$ cat src/rtl/bot_sync_pkg.sv
// bot_sync_pkg: shared types and constants for the rojobot update bridge.
// State encoding, default bus width and bot info field positions.
package bot_sync_pkg;

    typedef enum logic [1:0] {
        ST_IDLE   = 2'b00,
        ST_SETTLE = 2'b01,
        ST_PEND   = 2'b10
    } bot_state_t;

    localparam int INFO_W_DEF = 32;

    localparam int LOCX_HI = 31;
    localparam int LOCX_LO = 24;
    localparam int LOCY_HI = 23;
    localparam int LOCY_LO = 16;
    localparam int SENS_HI = 15;
    localparam int SENS_LO = 8;
    localparam int INFO_HI = 7;
    localparam int INFO_LO = 0;

endpackage

$ cat src/rtl/sync_ff.sv
// sync_ff: N-flop level synchroniser for a signal from a foreign clock.
// Async active-high reset clears the whole chain.
module sync_ff #(
    parameter int STAGES = 2
) (
    input  logic clk,
    input  logic reset,
    input  logic d,
    output logic q
);

    (* ASYNC_REG = "TRUE" *) logic [STAGES-1:0] chain;

    // shift the async input through the metastability chain
    always_ff @(posedge clk or posedge reset) begin
        if (reset) chain <= '0;
        else       chain <= {chain[STAGES-2:0], d};
    end

    assign q = chain[STAGES-1];

endmodule

$ cat src/rtl/bot_update_sync.sv
// bot_update_sync: rojobot -> mfp_sys update bridge.
// Syncs the update strobe, snapshots the bot bus, holds pending, counts overruns.
module bot_update_sync
    import bot_sync_pkg::*;
#(
    parameter int SYNC_STAGES = 2,
    parameter int SETTLE      = 1,
    parameter int INFO_W      = INFO_W_DEF,
    parameter int OVR_W       = 8
) (
    input  logic              clk,
    input  logic              reset,
    input  logic              upd_sysregs_in,
    input  logic [INFO_W-1:0] bot_info_in,
    input  logic              int_ack,
    input  logic              overrun_clr,
    output logic [INFO_W-1:0] bot_info_out,
    output logic              bot_upd_pend,
    output logic [OVR_W-1:0]  overrun_cnt
);

    localparam int CNT_W = (SETTLE > 1) ? $clog2(SETTLE) : 1;
    localparam logic [CNT_W-1:0] CNT_LOAD = CNT_W'(SETTLE - 1);
    localparam logic [OVR_W-1:0] OVR_MAX  = '1;

    logic             sync_out;
    logic             sync_q;
    logic             evt;
    bot_state_t       state;
    logic [CNT_W-1:0] settle_cnt;

    sync_ff #(
        .STAGES (SYNC_STAGES)
    ) u_sync (
        .clk   (clk),
        .reset (reset),
        .d     (upd_sysregs_in),
        .q     (sync_out)
    );

    // registered rising-edge detect: one evt per strobe however long it is held
    always_ff @(posedge clk or posedge reset) begin
        if (reset) begin
            sync_q <= 1'b0;
            evt    <= 1'b0;
        end else begin
            sync_q <= sync_out;
            evt    <= sync_out & ~sync_q;
        end
    end

    // update FSM with settle timer, snapshot, pending flag and overrun count
    always_ff @(posedge clk or posedge reset) begin
        if (reset) begin
            state        <= ST_IDLE;
            settle_cnt   <= '0;
            bot_info_out <= '0;
            bot_upd_pend <= 1'b0;
            overrun_cnt  <= '0;
        end else begin
            case (state)
                ST_IDLE: begin
                    if (evt) begin
                        state      <= ST_SETTLE;
                        settle_cnt <= CNT_LOAD;
                    end
                end
                ST_SETTLE: begin
                    if (evt) begin
                        settle_cnt <= CNT_LOAD;
                    end else if (settle_cnt == '0) begin
                        bot_info_out <= bot_info_in;
                        bot_upd_pend <= 1'b1;
                        state        <= ST_PEND;
                    end else begin
                        settle_cnt <= settle_cnt - 1'b1;
                    end
                end
                ST_PEND: begin
                    if (int_ack) begin
                        bot_upd_pend <= 1'b0;
                        if (evt) begin
                            state      <= ST_SETTLE;
                            settle_cnt <= CNT_LOAD;
                        end else begin
                            state <= ST_IDLE;
                        end
                    end else if (evt) begin
                        state      <= ST_SETTLE;
                        settle_cnt <= CNT_LOAD;
                        if (overrun_cnt != OVR_MAX)
                            overrun_cnt <= overrun_cnt + 1'b1;
                    end
                end
                default: begin
                    state        <= ST_IDLE;
                    settle_cnt   <= '0;
                    bot_upd_pend <= 1'b0;
                end
            endcase
            // a clear wins over an increment in the same cycle
            if (overrun_clr)
                overrun_cnt <= '0;
        end
    end

endmodule

$ cat config.mk
export PLATFORM = asap7
export DESIGN_NAME = bot_update_sync
export DESIGN_NICKNAME = d
export VERILOG_FILES = /design/src/rtl/bot_sync_pkg.sv /design/src/rtl/sync_ff.sv /design/src/rtl/bot_update_sync.sv
export SDC_FILE = /design/constraint.sdc
export NUM_CORES = 1
export LEC_CHECK = 0
export BUFFER_PORTS_ARGS = -buffer_cell BUFx4_ASAP7_75t_R
export CAP_MARGIN = 20
export CORE_MARGIN = 0.75
export CORE_UTILIZATION = 47
export CORNER = TC
export DETAILED_ROUTE_END_ITERATION = 7
export PLACE_DENSITY = 0.89
export SLEW_MARGIN = 20
export SYNTH_ARGS = -nofsm -noshare
export SYNTH_HDL_FRONTEND = slang
export SYNTH_SLANG_ARGS = --single-unit
export TNS_END_PERCENT = 20
$ cat constraint.sdc
# times in ps, capacitances in fF
create_clock -name clk -period 290 [get_ports clk]
set_clock_uncertainty 15 [all_clocks]
set_input_delay 14.5 -clock clk [delete_from_list [all_inputs] [get_ports clk]]
set_output_delay 14.5 -clock clk [all_outputs]
set_load 1 [all_outputs]
# Yosys cells after proc, flatten, opt, wreduce, memory -nomap -nowiden
# Index checks and enable logic that the tools add are counted.
[totals]
out_inout_bits = 41
in_bits = 37
register_bits = 48
word_cells = 51
[classes]
eq_ne = 8
n_bitwise = 5
n_mux = 19
n_addsub = 2
n_reduce_logical = 9
[op_table]
columns = ["operator", "count"]
rows = [
  ["$mux W8", 5],
  ["$add A8 B1 Y8 const B", 1],
  ["$mux W2", 4],
  ["$ne A8 B8 Y1 const B", 1],
  ["$reduce_and A4 Y1", 2],
  ["$mux W1", 7],
  ["$ne A2 B2 Y1 const B", 3],
  ["$pmux W2 S3", 1],
  ["$reduce_bool A2 Y1", 3],
  ["$ne A2 B1 Y1 const B", 2],
  ["$not A1 Y1", 4],
  ["$pmux W1 S3", 1],
  ["$reduce_and A3 Y1", 1],
  ["$eq A2 B1 Y1 const B", 1],
  ["$eq A2 B2 Y1 const B", 1],
  ["$logic_not A2 Y1", 1],
  ["$pmux W1 S2", 1],
  ["$reduce_and A2 Y1", 1],
  ["$reduce_or A2 Y1", 1],
  ["$and A1 B1 Y1", 1],
  ["$sub A1 B1 Y1 const B", 1],
]

# Depth between registers and ports, before layout
# Gate-level depths: netlist of run 1.
[logic_depth]
ltp_word = 6
depth_mapped = 6
ltp_nobuf = 4

# Modules after synthesis
# From an unflattened synthesis of run 1, not the netlist that was laid out.
[unflattened]
hier_cells = 212
area_unflattened_um2 = 31.303
[modules_own_cells]
columns = ["module", "area_per_inst_um2", "seq_area_each_um2", "n_inst", "cells_per_inst"]
rows = [
  ["bot_update_sync", 30.283, 17.059, 1, 206],
  ["sync_ff", 1.021, 0.758, 1, 6],
]

# Worst setup path after synthesis of run 1
# Ideal clock, no wire load.
[synth_path]
path_type = "register -> register"
startpoint = "register overrun_cnt[3]"
endpoint = "register overrun_cnt[6]"
stages_incl_launch_ff = 6
setup_ps = 8.5
t_required_ps = 266.5
arrival_ps = 268.0
period_less_slack_ps = 291.6
setup_slack_ps = -1.6
path_buffers = 1
path_cell_list = "DFFASRHQNx1 OR4x1 OR5x1 BUFx6f OR5x1 OA211x2"
[synth_between]
elab_chain_cells = 6
word_cells_on_any_way = 9
cone_classes = "add/sub (1); eq/ne (1); mux (5); reduce/logical (2)"
[synth_rtl]
columns = ["item", "line", "source"]
rows = [
  ["start, declared", "bot_update_sync.sv:19", "output logic [OVR_W-1:0] overrun_cnt"],
  ["start signal, assigned", "bot_update_sync.sv:92", "overrun_cnt <= overrun_cnt + 1'b1;"],
  ["$add A8 B1 Y8", "bot_update_sync.sv:92", ""],
  ["$mux W8", "bot_update_sync.sv:91", "if (overrun_cnt != OVR_MAX)"],
  ["$mux W8", "bot_update_sync.sv:88", "end else if (evt) begin"],
  ["$mux W8", "bot_update_sync.sv:80", "if (int_ack) begin"],
  ["$mux W8", "bot_update_sync.sv:61", "case (state)"],
  ["$mux W8", "bot_update_sync.sv:102", "if (overrun_clr)"],
]
# Parallel ways exist; a longest one is shown, timed or not. The select of a mux whose other input is x is not followed.
# A chain may end at the register's enable or synchronous reset.

# Worst setup path in the final report of run 1
[layout_path]
startpoint = "register evt"
endpoint = "register bot_info_out[30]"
[layout_between]
elab_chain_cells = 2
[layout_rtl]
columns = ["item", "line", "source"]
rows = [
  ["start, declared", "bot_update_sync.sv:28", "logic evt;"],
  ["start signal, assigned", "bot_update_sync.sv:48", "evt <= sync_out & ~sync_q;"],
  ["$not A1 Y1 (no source line)", "-", ""],
  ["$reduce_and A3 Y1 (no source line)", "-", ""],
  ["end signal, assigned", "bot_update_sync.sv:72", "bot_info_out <= bot_info_in;"],
  ["end, declared", "bot_update_sync.sv:17", "output logic [INFO_W-1:0] bot_info_out,"],
]
# Every way passes these cells.

==> flow_metrics.env, run 1 <==
export IMPL_gr_total_overflow=0
export IMPL_clkPwrFrac_pct=16.8
export IMPL_cp_start_kind="flip-flop"
export IMPL_synth_compound_area_share_pct=15.70
export IMPL_setup_viol=0
export IMPL_grt_util_all_layers_pct=10.34
export IMPL_synth_fa_ha_area_share_pct=0
export IMPL_htreeDepth=2
export IMPL_vias=2752
export IMPL_dieArea_sq_um=92.12
export IMPL_pwr_density_cell_nw_per_um2=9999
export IMPL_status="completed"
export IMPL_initial_utilization_pct=48.92
export IMPL_worst_pin_slew_ps=203.0
export IMPL_via_per_inst=5.471
export IMPL_avgSynthCellArea_sq_um=0.1482
export IMPL_yosys_area_top_type_share_pct=57.81
export IMPL_path_class="flip-flop to flip-flop"
export IMPL_comb_power_share_pct=39.6
export IMPL_synth_comb_area_leader="simple AND/OR/NAND/NOR gates"
export IMPL_portBuffers=77
export IMPL_slew_headroom_pct=36.57
export IMPL_fillers=258
export IMPL_ys_ff_latch=47
export IMPL_drt_total_wl_microns=737
export IMPL_dr_wl_m3_microns=390
export IMPL_route_m4_wl_microns=77
export IMPL_drc=0
export IMPL_cts_path_max_buffers=2
export IMPL_p_leak_uw=0.03876
export IMPL_cts_tree="built"
export IMPL_synthFlopType="DFFASRHQNx1"
export IMPL_pin_count=78
export IMPL_synth_most_common_cell="INVx1"
export IMPL_synth_area_sq_um=30.82
export IMPL_coreArea_sq_um=63.00
export IMPL_cp_data_arrival_time_ps=314
export IMPL_critical_path_required_ps=316
export IMPL_ys_warn_count=1
export IMPL_drv_slew=0
export IMPL_fin_util_pct=80.95
export IMPL_stdcell_area_sq_um=51.00
export IMPL_antenna_left=0
export IMPL_swShare_pct=30.65
export IMPL_yosys_area_share_xor_xnor_pct=0
export IMPL_die_w_microns=9.598
export IMPL_period_needed_ps=287.9
export IMPL_final_nets=481
export IMPL_worst_setup_path_end_kind="flip-flop"
export IMPL_seq_power_share_pct=43.6
export IMPL_cp_max_fo=64
export IMPL_hold_class="input pin to flip-flop"
export IMPL_async_flop_share_pct=100.0
export IMPL_max_freq_mhz=3474
export IMPL_placed_area_sq_um=42.31
export IMPL_area_growth_pct=65.47
export IMPL_clk_latency_ps=55
export IMPL_synthTopCellsByArea="DFFASRHQNx1, OA21x2, NAND2x1"
export IMPL_grt_pass1_wl_mm=1.207
export IMPL_seq_area_frac_synth_pct=57.81
export IMPL_intPower_uw=353.6
export IMPL_yosys_area_share_simple_pct=16.75
export IMPL_clock_sinks=47
export IMPL_gp_congestion=0.5997
export IMPL_yosys_area_top_type="DFFASRHQNx1"
export IMPL_period_share_pct=99.26
export IMPL_drt_iter0_markers=52
export IMPL_clockRootBuffer="BUFx2"
export IMPL_numCtsBuffers=5
export IMPL_clk_pin_slew_ps=43
export IMPL_tns_ps=0
export IMPL_antenna_cells=0
export IMPL_routedWlPerCell_microns=1.465
export IMPL_irDropWorstVdd_uv=3081
export IMPL_drtPass1Iterations=4
export IMPL_post_synth_num_cell_types=24
export IMPL_grt_pass1_vias=2728
export IMPL_hpwl_microns=413.4
export IMPL_rows=29
export IMPL_p_total_uw=510.0
export IMPL_grt_max_degree=65
export IMPL_hold_slack_ps=4.031
export IMPL_die_h_microns=9.598
export IMPL_ys_top_cells_by_count="INVx1, DFFASRHQNx1, OA21x2"
export IMPL_syn_inst=208
export IMPL_finalHoldViolations=0
export IMPL_maxCapViolations=0
export IMPL_drive_gt1_share_pct=55.28
export IMPL_wl_m2_microns=235
export IMPL_p_sw_uw=156.3
cell families (layout without fill, tap and decap cells):
kind of cell,Yosys count,count (layout)
buffers and inverters,59,250
flip-flops,47,47
AO/OA/AOI/OAI,45,45
other,1,47
AND/OR/NAND/NOR,56,56
state kept, by name, indices dropped and copies added (netlist names):
register and flops:
bot_info_out 32, bot_upd_pend 1, evt 1, overrun_cnt 8
state 2, sync_q 1, u_sync.chain 2
layer usage:
layer,share of wire [%],global-route usage (%),vias up
M3,53,22.95,186
M1,-,-,1068
M5,4.6,3.294,0
M7,0,0,-
M2,32,20.04,1459
M6,0,0,0
M4,10,4.066,39
worst paths after layout:
kind / cells after the start / to / slack (ps) / startpoint
worst max-delay path: 6 / bot_info_out[30] / 2 / evt
worst min-delay path: 5 / overrun_cnt[7] / 4 / overrun_clr
worst max register to register: 6 / bot_info_out[30] / 2 / evt
worst min register to register: 1 / u_sync.chain[1] / 32 / u_sync.chain[0]
max in group asynchronous: 3 / evt / 206 / reset
min in group asynchronous: 3 / overrun_cnt[3] / 9 / reset
what timing repair did:
| item | in CTS | in global routing |
|---|---|---|
| hold buffers | 102 | 4 |
| setup buffers | 0 | 3 |
| gates resized for setup | 0 | 2 |
| endpoints found under the hold margin | 90 | 4 |
| endpoints found under the setup margin | 0 | 17 |
power groups by stage:
| stage | registers (uW) | clock network, uW | logic [uW] |
|---|---|---|---|
| after detailed placement | 226 | 0 | 154 |
| final | 222 | 85.7 | 202 |
| after floorplan | 224 | 0 | 83.6 |
| after global routing | 224 | 91.6 | 212 |
| after CTS | 221 | 86.6 | 196 |
| after global placement | 226 | 0 | 152 |
worst max-delay path, stage by stage, from the launching register on:
cell	delay, ps
DFFASRHQNx1	73
INVx1	16
OR3x1	34
BUFx10	35
NAND2x1	27
OA21x2	26
BUFx2	19
layout make-up:
class | count | area (sq um) | area share, %
clock inverters | 2 | 0.1458 | 0.2859
multi-input cells | 101 | 10.12 | 19.84
well taps | 58 | 1.691 | 3.316
inverters | 49 | 2.158 | 4.231
tie cells | 47 | 2.056 | 4.031
clock buffers | 6 | 0.4374 | 0.8576
flip-flops and latches | 47 | 17.82 | 34.93
repair buffers | 193 | 16.58 | 32.50
per-stage QoR:
| stage | worst slack (ps) | std cells |
|---|---|---|
| 2_1_floorplan | -0.8697 | 254 |
| 3_3_place_gp | 13.68 | 386 |
| 3_5_place_dp | 9.746 | 386 |
| 4_1_cts | 6.801 | 496 |
| 5_1_grt | -2.716 | 503 |
| 6_report | 2.149 | 503 |
placed cells by master, fill, tap and decap left out:
master / count
BUFx4: 77
AO21x1: 1
NOR2x1: 3
NAND2x1: 31
OR4x2: 1
BUFx2: 112
OR3x1: 3
NAND2x2: 2
OR5x1: 3
TIEHIx1: 47
AOI21x1: 1
NOR3x1: 1
OR4x1: 4
BUFx10: 1
OR2x2: 1
AND3x1: 3
OA21x2: 34
BUFx3: 9
DFFASRHQNx1: 47
AND4x1: 1
AND2x2: 3
OAI21x1: 3
INVx1: 48
INVx2: 1
AOI211x1: 2
OA211x2: 3
AO32x1: 1
INVx3: 2
(Power assumes the default switching activity.)
==> run 2: changes to the inputs <==
- CORE_UTILIZATION: 47 -> 32
- PLACE_DENSITY: 0.89 -> 0.69
==> flow_metrics.env, run 2 (same netlist as run 1, synthesis figures left out) <==
export IMPL_route_m4_wl_microns=49
export IMPL_irDropWorstVdd_uv=3095
export IMPL_max_stage_delay_ps=73
export IMPL_status="completed"
export IMPL_pin_count=78
export IMPL_placed_area_sq_um=42.84
export IMPL_slew_headroom_pct=34.50
export IMPL_worst_pin_slew_ps=209.6
export IMPL_hold_slack_ps=4.463
export IMPL_numCtsBuffers=5
export IMPL_hpwl_microns=411.7
export IMPL_mostFrequentLayoutCells="BUFx2, BUFx4, INVx1, DFFASRHQNx1, TIEHIx1"
export IMPL_hold_depth=5
export IMPL_grt_pass1_vias=2675
export IMPL_routedWlPerCell_microns=1.237
export IMPL_cts_path_max_buffers=2
export IMPL_vias=2663
export IMPL_cp_max_fo=50
export IMPL_dp_cells=402
export IMPL_cp_cell_sequence="INVx1 -> OR3x1 -> BUFx6f -> NAND2x1 -> OA21x2 -> BUFx2"
export IMPL_stdcell_area_sq_um=51.72
export IMPL_drt_total_wl_microns=643
export IMPL_post_cts_resize_count=0
export IMPL_final_common_cell="BUFx2"
export IMPL_crit_slowest_cell="DFFASRHQNx1"
export IMPL_ff2ff_setup_slack_ps=3
export IMPL_coreArea_sq_um=95.00
export IMPL_finalHoldViolations=0
export IMPL_rows=36
export IMPL_via_per_inst=5.121
export IMPL_pwr_density_cell_nw_per_um2=10170
export IMPL_final_nets=484
export IMPL_wl_m2_microns=245
export IMPL_drive_gt1_share_pct=55.13
export IMPL_worst_setup_path_end_kind="flip-flop"
export IMPL_cp_start_kind="flip-flop"
export IMPL_gr_total_overflow=0
export IMPL_largest_reg_flops=32
export IMPL_die_h_microns=11.31
export IMPL_drt_iter0_markers=63
export IMPL_die_w_microns=11.31
export IMPL_path_class="flip-flop to flip-flop"
export IMPL_fillers=509
export IMPL_initial_utilization_pct=32.44
export IMPL_clk_pin_slew_ps=43
export IMPL_area_growth_pct=67.79
export IMPL_clock_sinks=47
export IMPL_clockRootBuffer="BUFx2"
export IMPL_max_freq_mhz=3485
export IMPL_min_to="overrun_cnt[3]"
export IMPL_gp_congestion=0.5267
export IMPL_rsz0062_at_grt="no"
export IMPL_p_total_uw=526.0
export IMPL_dr_wl_m3_microns=320
export IMPL_drc=0
export IMPL_hp_start="overrun_clr"
export IMPL_clk_latency_ps=55
export IMPL_drtPass1Iterations=2
export IMPL_dieArea_sq_um=128.0
export IMPL_period_needed_ps=286.9
export IMPL_cp_data_arrival_time_ps=311
export IMPL_cts_tree="built"
export IMPL_maxCapViolations=0
export IMPL_worstReg2RegStart="state[1]"
export IMPL_drv_slew=0
export IMPL_grt_max_degree=51
export IMPL_fin_cells=520
export IMPL_timing_rr_end="bot_info_out[30]"
export IMPL_reg2reg_depth=6
export IMPL_grt_util_all_layers_pct=6.477
export IMPL_tns_ps=0
export IMPL_reg_top3="bot_info_out: 32 flops, overrun_cnt: 8 flops"
export IMPL_critical_path_required_ps=314
export IMPL_largest_register="bot_info_out"
export IMPL_antenna_cells=0
export IMPL_grt_pass1_wl_mm=1.079
export IMPL_period_share_pct=98.93
export IMPL_setup_viol=0
export IMPL_path_delay_family="flip-flops"
export IMPL_p_leak_uw=0.03950
export IMPL_portBuffers=77
export IMPL_antenna_left=0
export IMPL_hold_class="input pin to flip-flop"
export IMPL_critPathBufInv=3
export IMPL_htreeDepth=2
-- run 2: power breakdown --
part	internal [uW]	switching [uW]
Combinational	133	67.1
Sequential	198	22.1
Clock	45.1	60.8
-- run 2: routing by layer --
metal	global-route usage (%)	part of all wire, %	vias up
M7	0	0	-
M6	0	0	0
M3	13.29	50	137
M2	13.77	38	1413
M1	-	-	1074
M4	2.604	7.6	39
M5	2.101	4.2	0
-- run 2: final cells by class --
| cell class | count | area [sq um] | area share (%) |
|---|---|---|---|
| flip-flops and latches | 47 | 17.82 | 34.45 |
| repair buffers | 196 | 16.77 | 32.42 |
| multi-input cells | 101 | 10.00 | 19.34 |
| inverters | 49 | 2.158 | 4.173 |
| well taps | 72 | 2.100 | 4.060 |
| tie cells | 47 | 2.056 | 3.975 |
| clock buffers | 7 | 0.7436 | 1.438 |
| clock inverters | 1 | 0.07290 | 0.1410 |
-- run 2: metrics by stage --
| step | util (%) | worst slack (ps) |
|---|---|---|
| 5_1_grt | 54.44 | 7.419 |
| 3_3_place_gp | 45.09 | 28.38 |
| 3_5_place_dp | 45.09 | 24.45 |
| 6_report | 54.44 | 3.090 |
| 4_1_cts | 53.78 | 9.885 |
| 2_1_floorplan | - | -0.8697 |
-- run 2: worst min-delay path: stages --
cell and delay, ps:
BUFx2 13, BUFx2 16, BUFx4 21, BUFx2 22, AOI211x1 10
-- run 2: worst max path at each step --
stage                        start                to  slack, ps  cells past startpoint
detailed placement  overrun_cnt[0]    overrun_cnt[6]         24                      4
floorplan           overrun_cnt[0]    overrun_cnt[6]       -0.9                      5
global placement    overrun_cnt[0]    overrun_cnt[6]         28                      4
global route              state[1]  bot_info_out[22]          7                      6
finish                    state[1]  bot_info_out[30]          3                      6
CTS                       state[1]  bot_info_out[27]         10                      6
-- run 2: what timing repair did --
action,CTS,global route
endpoints found under the setup margin,0,10
hold endpoints to repair,89,13
hold buffers,102,5
setup buffers,0,3
==> run 3: changes to the inputs <==
- CELL_PAD_IN_SITES_DETAIL_PLACEMENT: unset -> 1
- CELL_PAD_IN_SITES_GLOBAL_PLACEMENT: unset -> 1
- PLACE_DENSITY: 0.69 -> 0.74
==> flow_metrics.env, run 3 (same netlist as run 1, synthesis figures left out) <==
export IMPL_grt_max_degree=48
export IMPL_coreArea_sq_um=95.00
export IMPL_clk_latency_ps=57
export IMPL_comb_power_share_pct=39.8
export IMPL_hold_class="input pin to flip-flop"
export IMPL_via_per_inst=5.250
export IMPL_grt_util_all_layers_pct=7.544
export IMPL_routedWlPerCell_microns=1.461
export IMPL_pin_count=78
export IMPL_seq_power_share_pct=43.3
export IMPL_max_freq_mhz=3568
export IMPL_hp_start="overrun_clr"
export IMPL_fin_util_pct=54.13
export IMPL_cp_max_fo=5
export IMPL_period_share_pct=96.64
export IMPL_gp_congestion=0.5097
export IMPL_slew_headroom_pct=34.56
export IMPL_irDropWorstVdd_uv=3194
export IMPL_finalHoldViolations=0
export IMPL_clock_sinks=47
export IMPL_drc=0
export IMPL_timing_rr_end="overrun_cnt[6]"
export IMPL_critical_path_required_ps=333
export IMPL_intPower_uw=353.5
export IMPL_clk_pin_slew_ps=42
export IMPL_fin_cells=519
export IMPL_ff2ff_setup_slack_ps=10
export IMPL_grt_use_m4_pct=2.829
export IMPL_path_class="flip-flop to flip-flop"
export IMPL_drive_gt1_share_pct=55.03
export IMPL_grt_pass1_wl_mm=1.240
export IMPL_hold_slack_ps=6.536
export IMPL_period_needed_ps=280.2
export IMPL_initial_utilization_pct=32.44
export IMPL_reg_top3="bot_info_out: 32 flops, overrun_cnt: 8 flops"
export IMPL_fillers=725
export IMPL_cts_tree="built"
export IMPL_min_to="overrun_cnt[7]"
export IMPL_rsz0062_at_grt="no"
export IMPL_grt_pass1_vias=2790
export IMPL_htreeDepth=2
export IMPL_grt_busiest_layer="M3"
export IMPL_rows=36
export IMPL_maxCapViolations=0
export IMPL_clockRootBuffer="BUFx2"
export IMPL_cp_start_kind="flip-flop"
export IMPL_die_w_microns=11.31
export IMPL_drtPass1Iterations=2
export IMPL_portBuffers=77
export IMPL_grtUsagem3_pct=16.72
export IMPL_hold_depth=5
export IMPL_clkPwrFrac_pct=16.9
export IMPL_dieArea_sq_um=128.0
export IMPL_drv_slew=0
export IMPL_worstReg2RegStart="overrun_cnt[0]"
export IMPL_area_growth_pct=66.84
export IMPL_final_common_cell="BUFx2"
export IMPL_drt_total_wl_microns=758
export IMPL_die_h_microns=11.31
export IMPL_largest_register="bot_info_out"
export IMPL_gr_total_overflow=0
export IMPL_reg2reg_depth=4
export IMPL_swShare_pct=30.80
export IMPL_p_leak_uw=0.03892
export IMPL_final_nets=483
export IMPL_cp_data_arrival_time_ps=323
export IMPL_numCtsBuffers=5
export IMPL_antenna_cells=0
export IMPL_mostFrequentLayoutCells="BUFx2, BUFx4, INVx1, DFFASRHQNx1, TIEHIx1"
export IMPL_worst_setup_path_end_kind="flip-flop"
export IMPL_antenna_left=0
export IMPL_hpwl_microns=435.7
export IMPL_largest_reg_flops=32
export IMPL_post_cts_resize_count=0
export IMPL_dp_cells=401
export IMPL_setup_viol=0
export IMPL_cts_path_max_buffers=2
export IMPL_pwr_density_cell_nw_per_um2=9935
export IMPL_p_sw_uw=157.4
export IMPL_globalRoutem2Util_pct=15.36
export IMPL_vias=2725
export IMPL_drt_iter0_markers=46
export IMPL_status="completed"
export IMPL_worst_pin_slew_ps=209.4
run 3: metrics by stage:
step,setup TNS (ps),power [uW],cell area (sq um),setup slack [ps]
2_1_floorplan,-0.8697,307.3,32.83,-0.8697
3_3_place_gp,0,378.2,42.75,15.71
3_5_place_dp,0,379.5,42.75,12.65
4_1_cts,0,507.9,50.71,10.45
5_1_grt,0,532.6,51.42,4.431
6_report,0,510.9,51.42,9.750
run 3: how the worst max path moves through the flow:
stage	start	endpoint	slack, ps	depth (start not counted)
CTS	overrun_cnt[0]	overrun_cnt[6]	10	4
detailed placement	overrun_cnt[0]	overrun_cnt[6]	13	4
finish	overrun_cnt[0]	overrun_cnt[6]	10	4
global placement	overrun_cnt[0]	overrun_cnt[6]	16	4
global route	overrun_cnt[0]	overrun_cnt[6]	4	4
floorplan	overrun_cnt[0]	overrun_cnt[6]	-0.9	5
run 3: layout make-up:
type                       count  area [sq um]  area share, %
clock buffer                   5        0.3645         0.7088
clock inverter                 3        0.2333         0.4536
sequential                    47         17.82          34.65
timing repair buffer         195         16.69          32.46
tap                           72         2.100          4.083
multi-input combinational    101         10.00          19.45
tie                           47         2.056          3.998
inverter                      49         2.158          4.196
run 3: timing repair:
item	in CTS	in global routing
setup endpoints to repair	0	7
endpoints found under the hold margin	90	24
setup buffers	0	4
hold buffers	101	5
run 3: power groups by stage:
stage                     clock network (uW)  registers, uW  logic, uW
final                                   86.3            221        203
after global routing                    94.2            224        215
after CTS                               89.5            221        198
after detailed placement                   0            226        153
after global placement                     0            226        152
after floorplan                            0            224       83.6
run 3: routing by layer:
metal | wire (microns) | up-vias
M7 | 0 | -
M4 | 57 | 33
M2 | 271 | 1492
M3 | 409 | 128
M5 | 20 | 0
M1 | - | 1072
M6 | 0 | 0
run 3: worst max-delay path: stages, from the launching register on:
cell and delay (ps):
DFFASRHQNx1 69, OR4x1 47, OR5x1 64, OR5x1 49, OA211x2 38
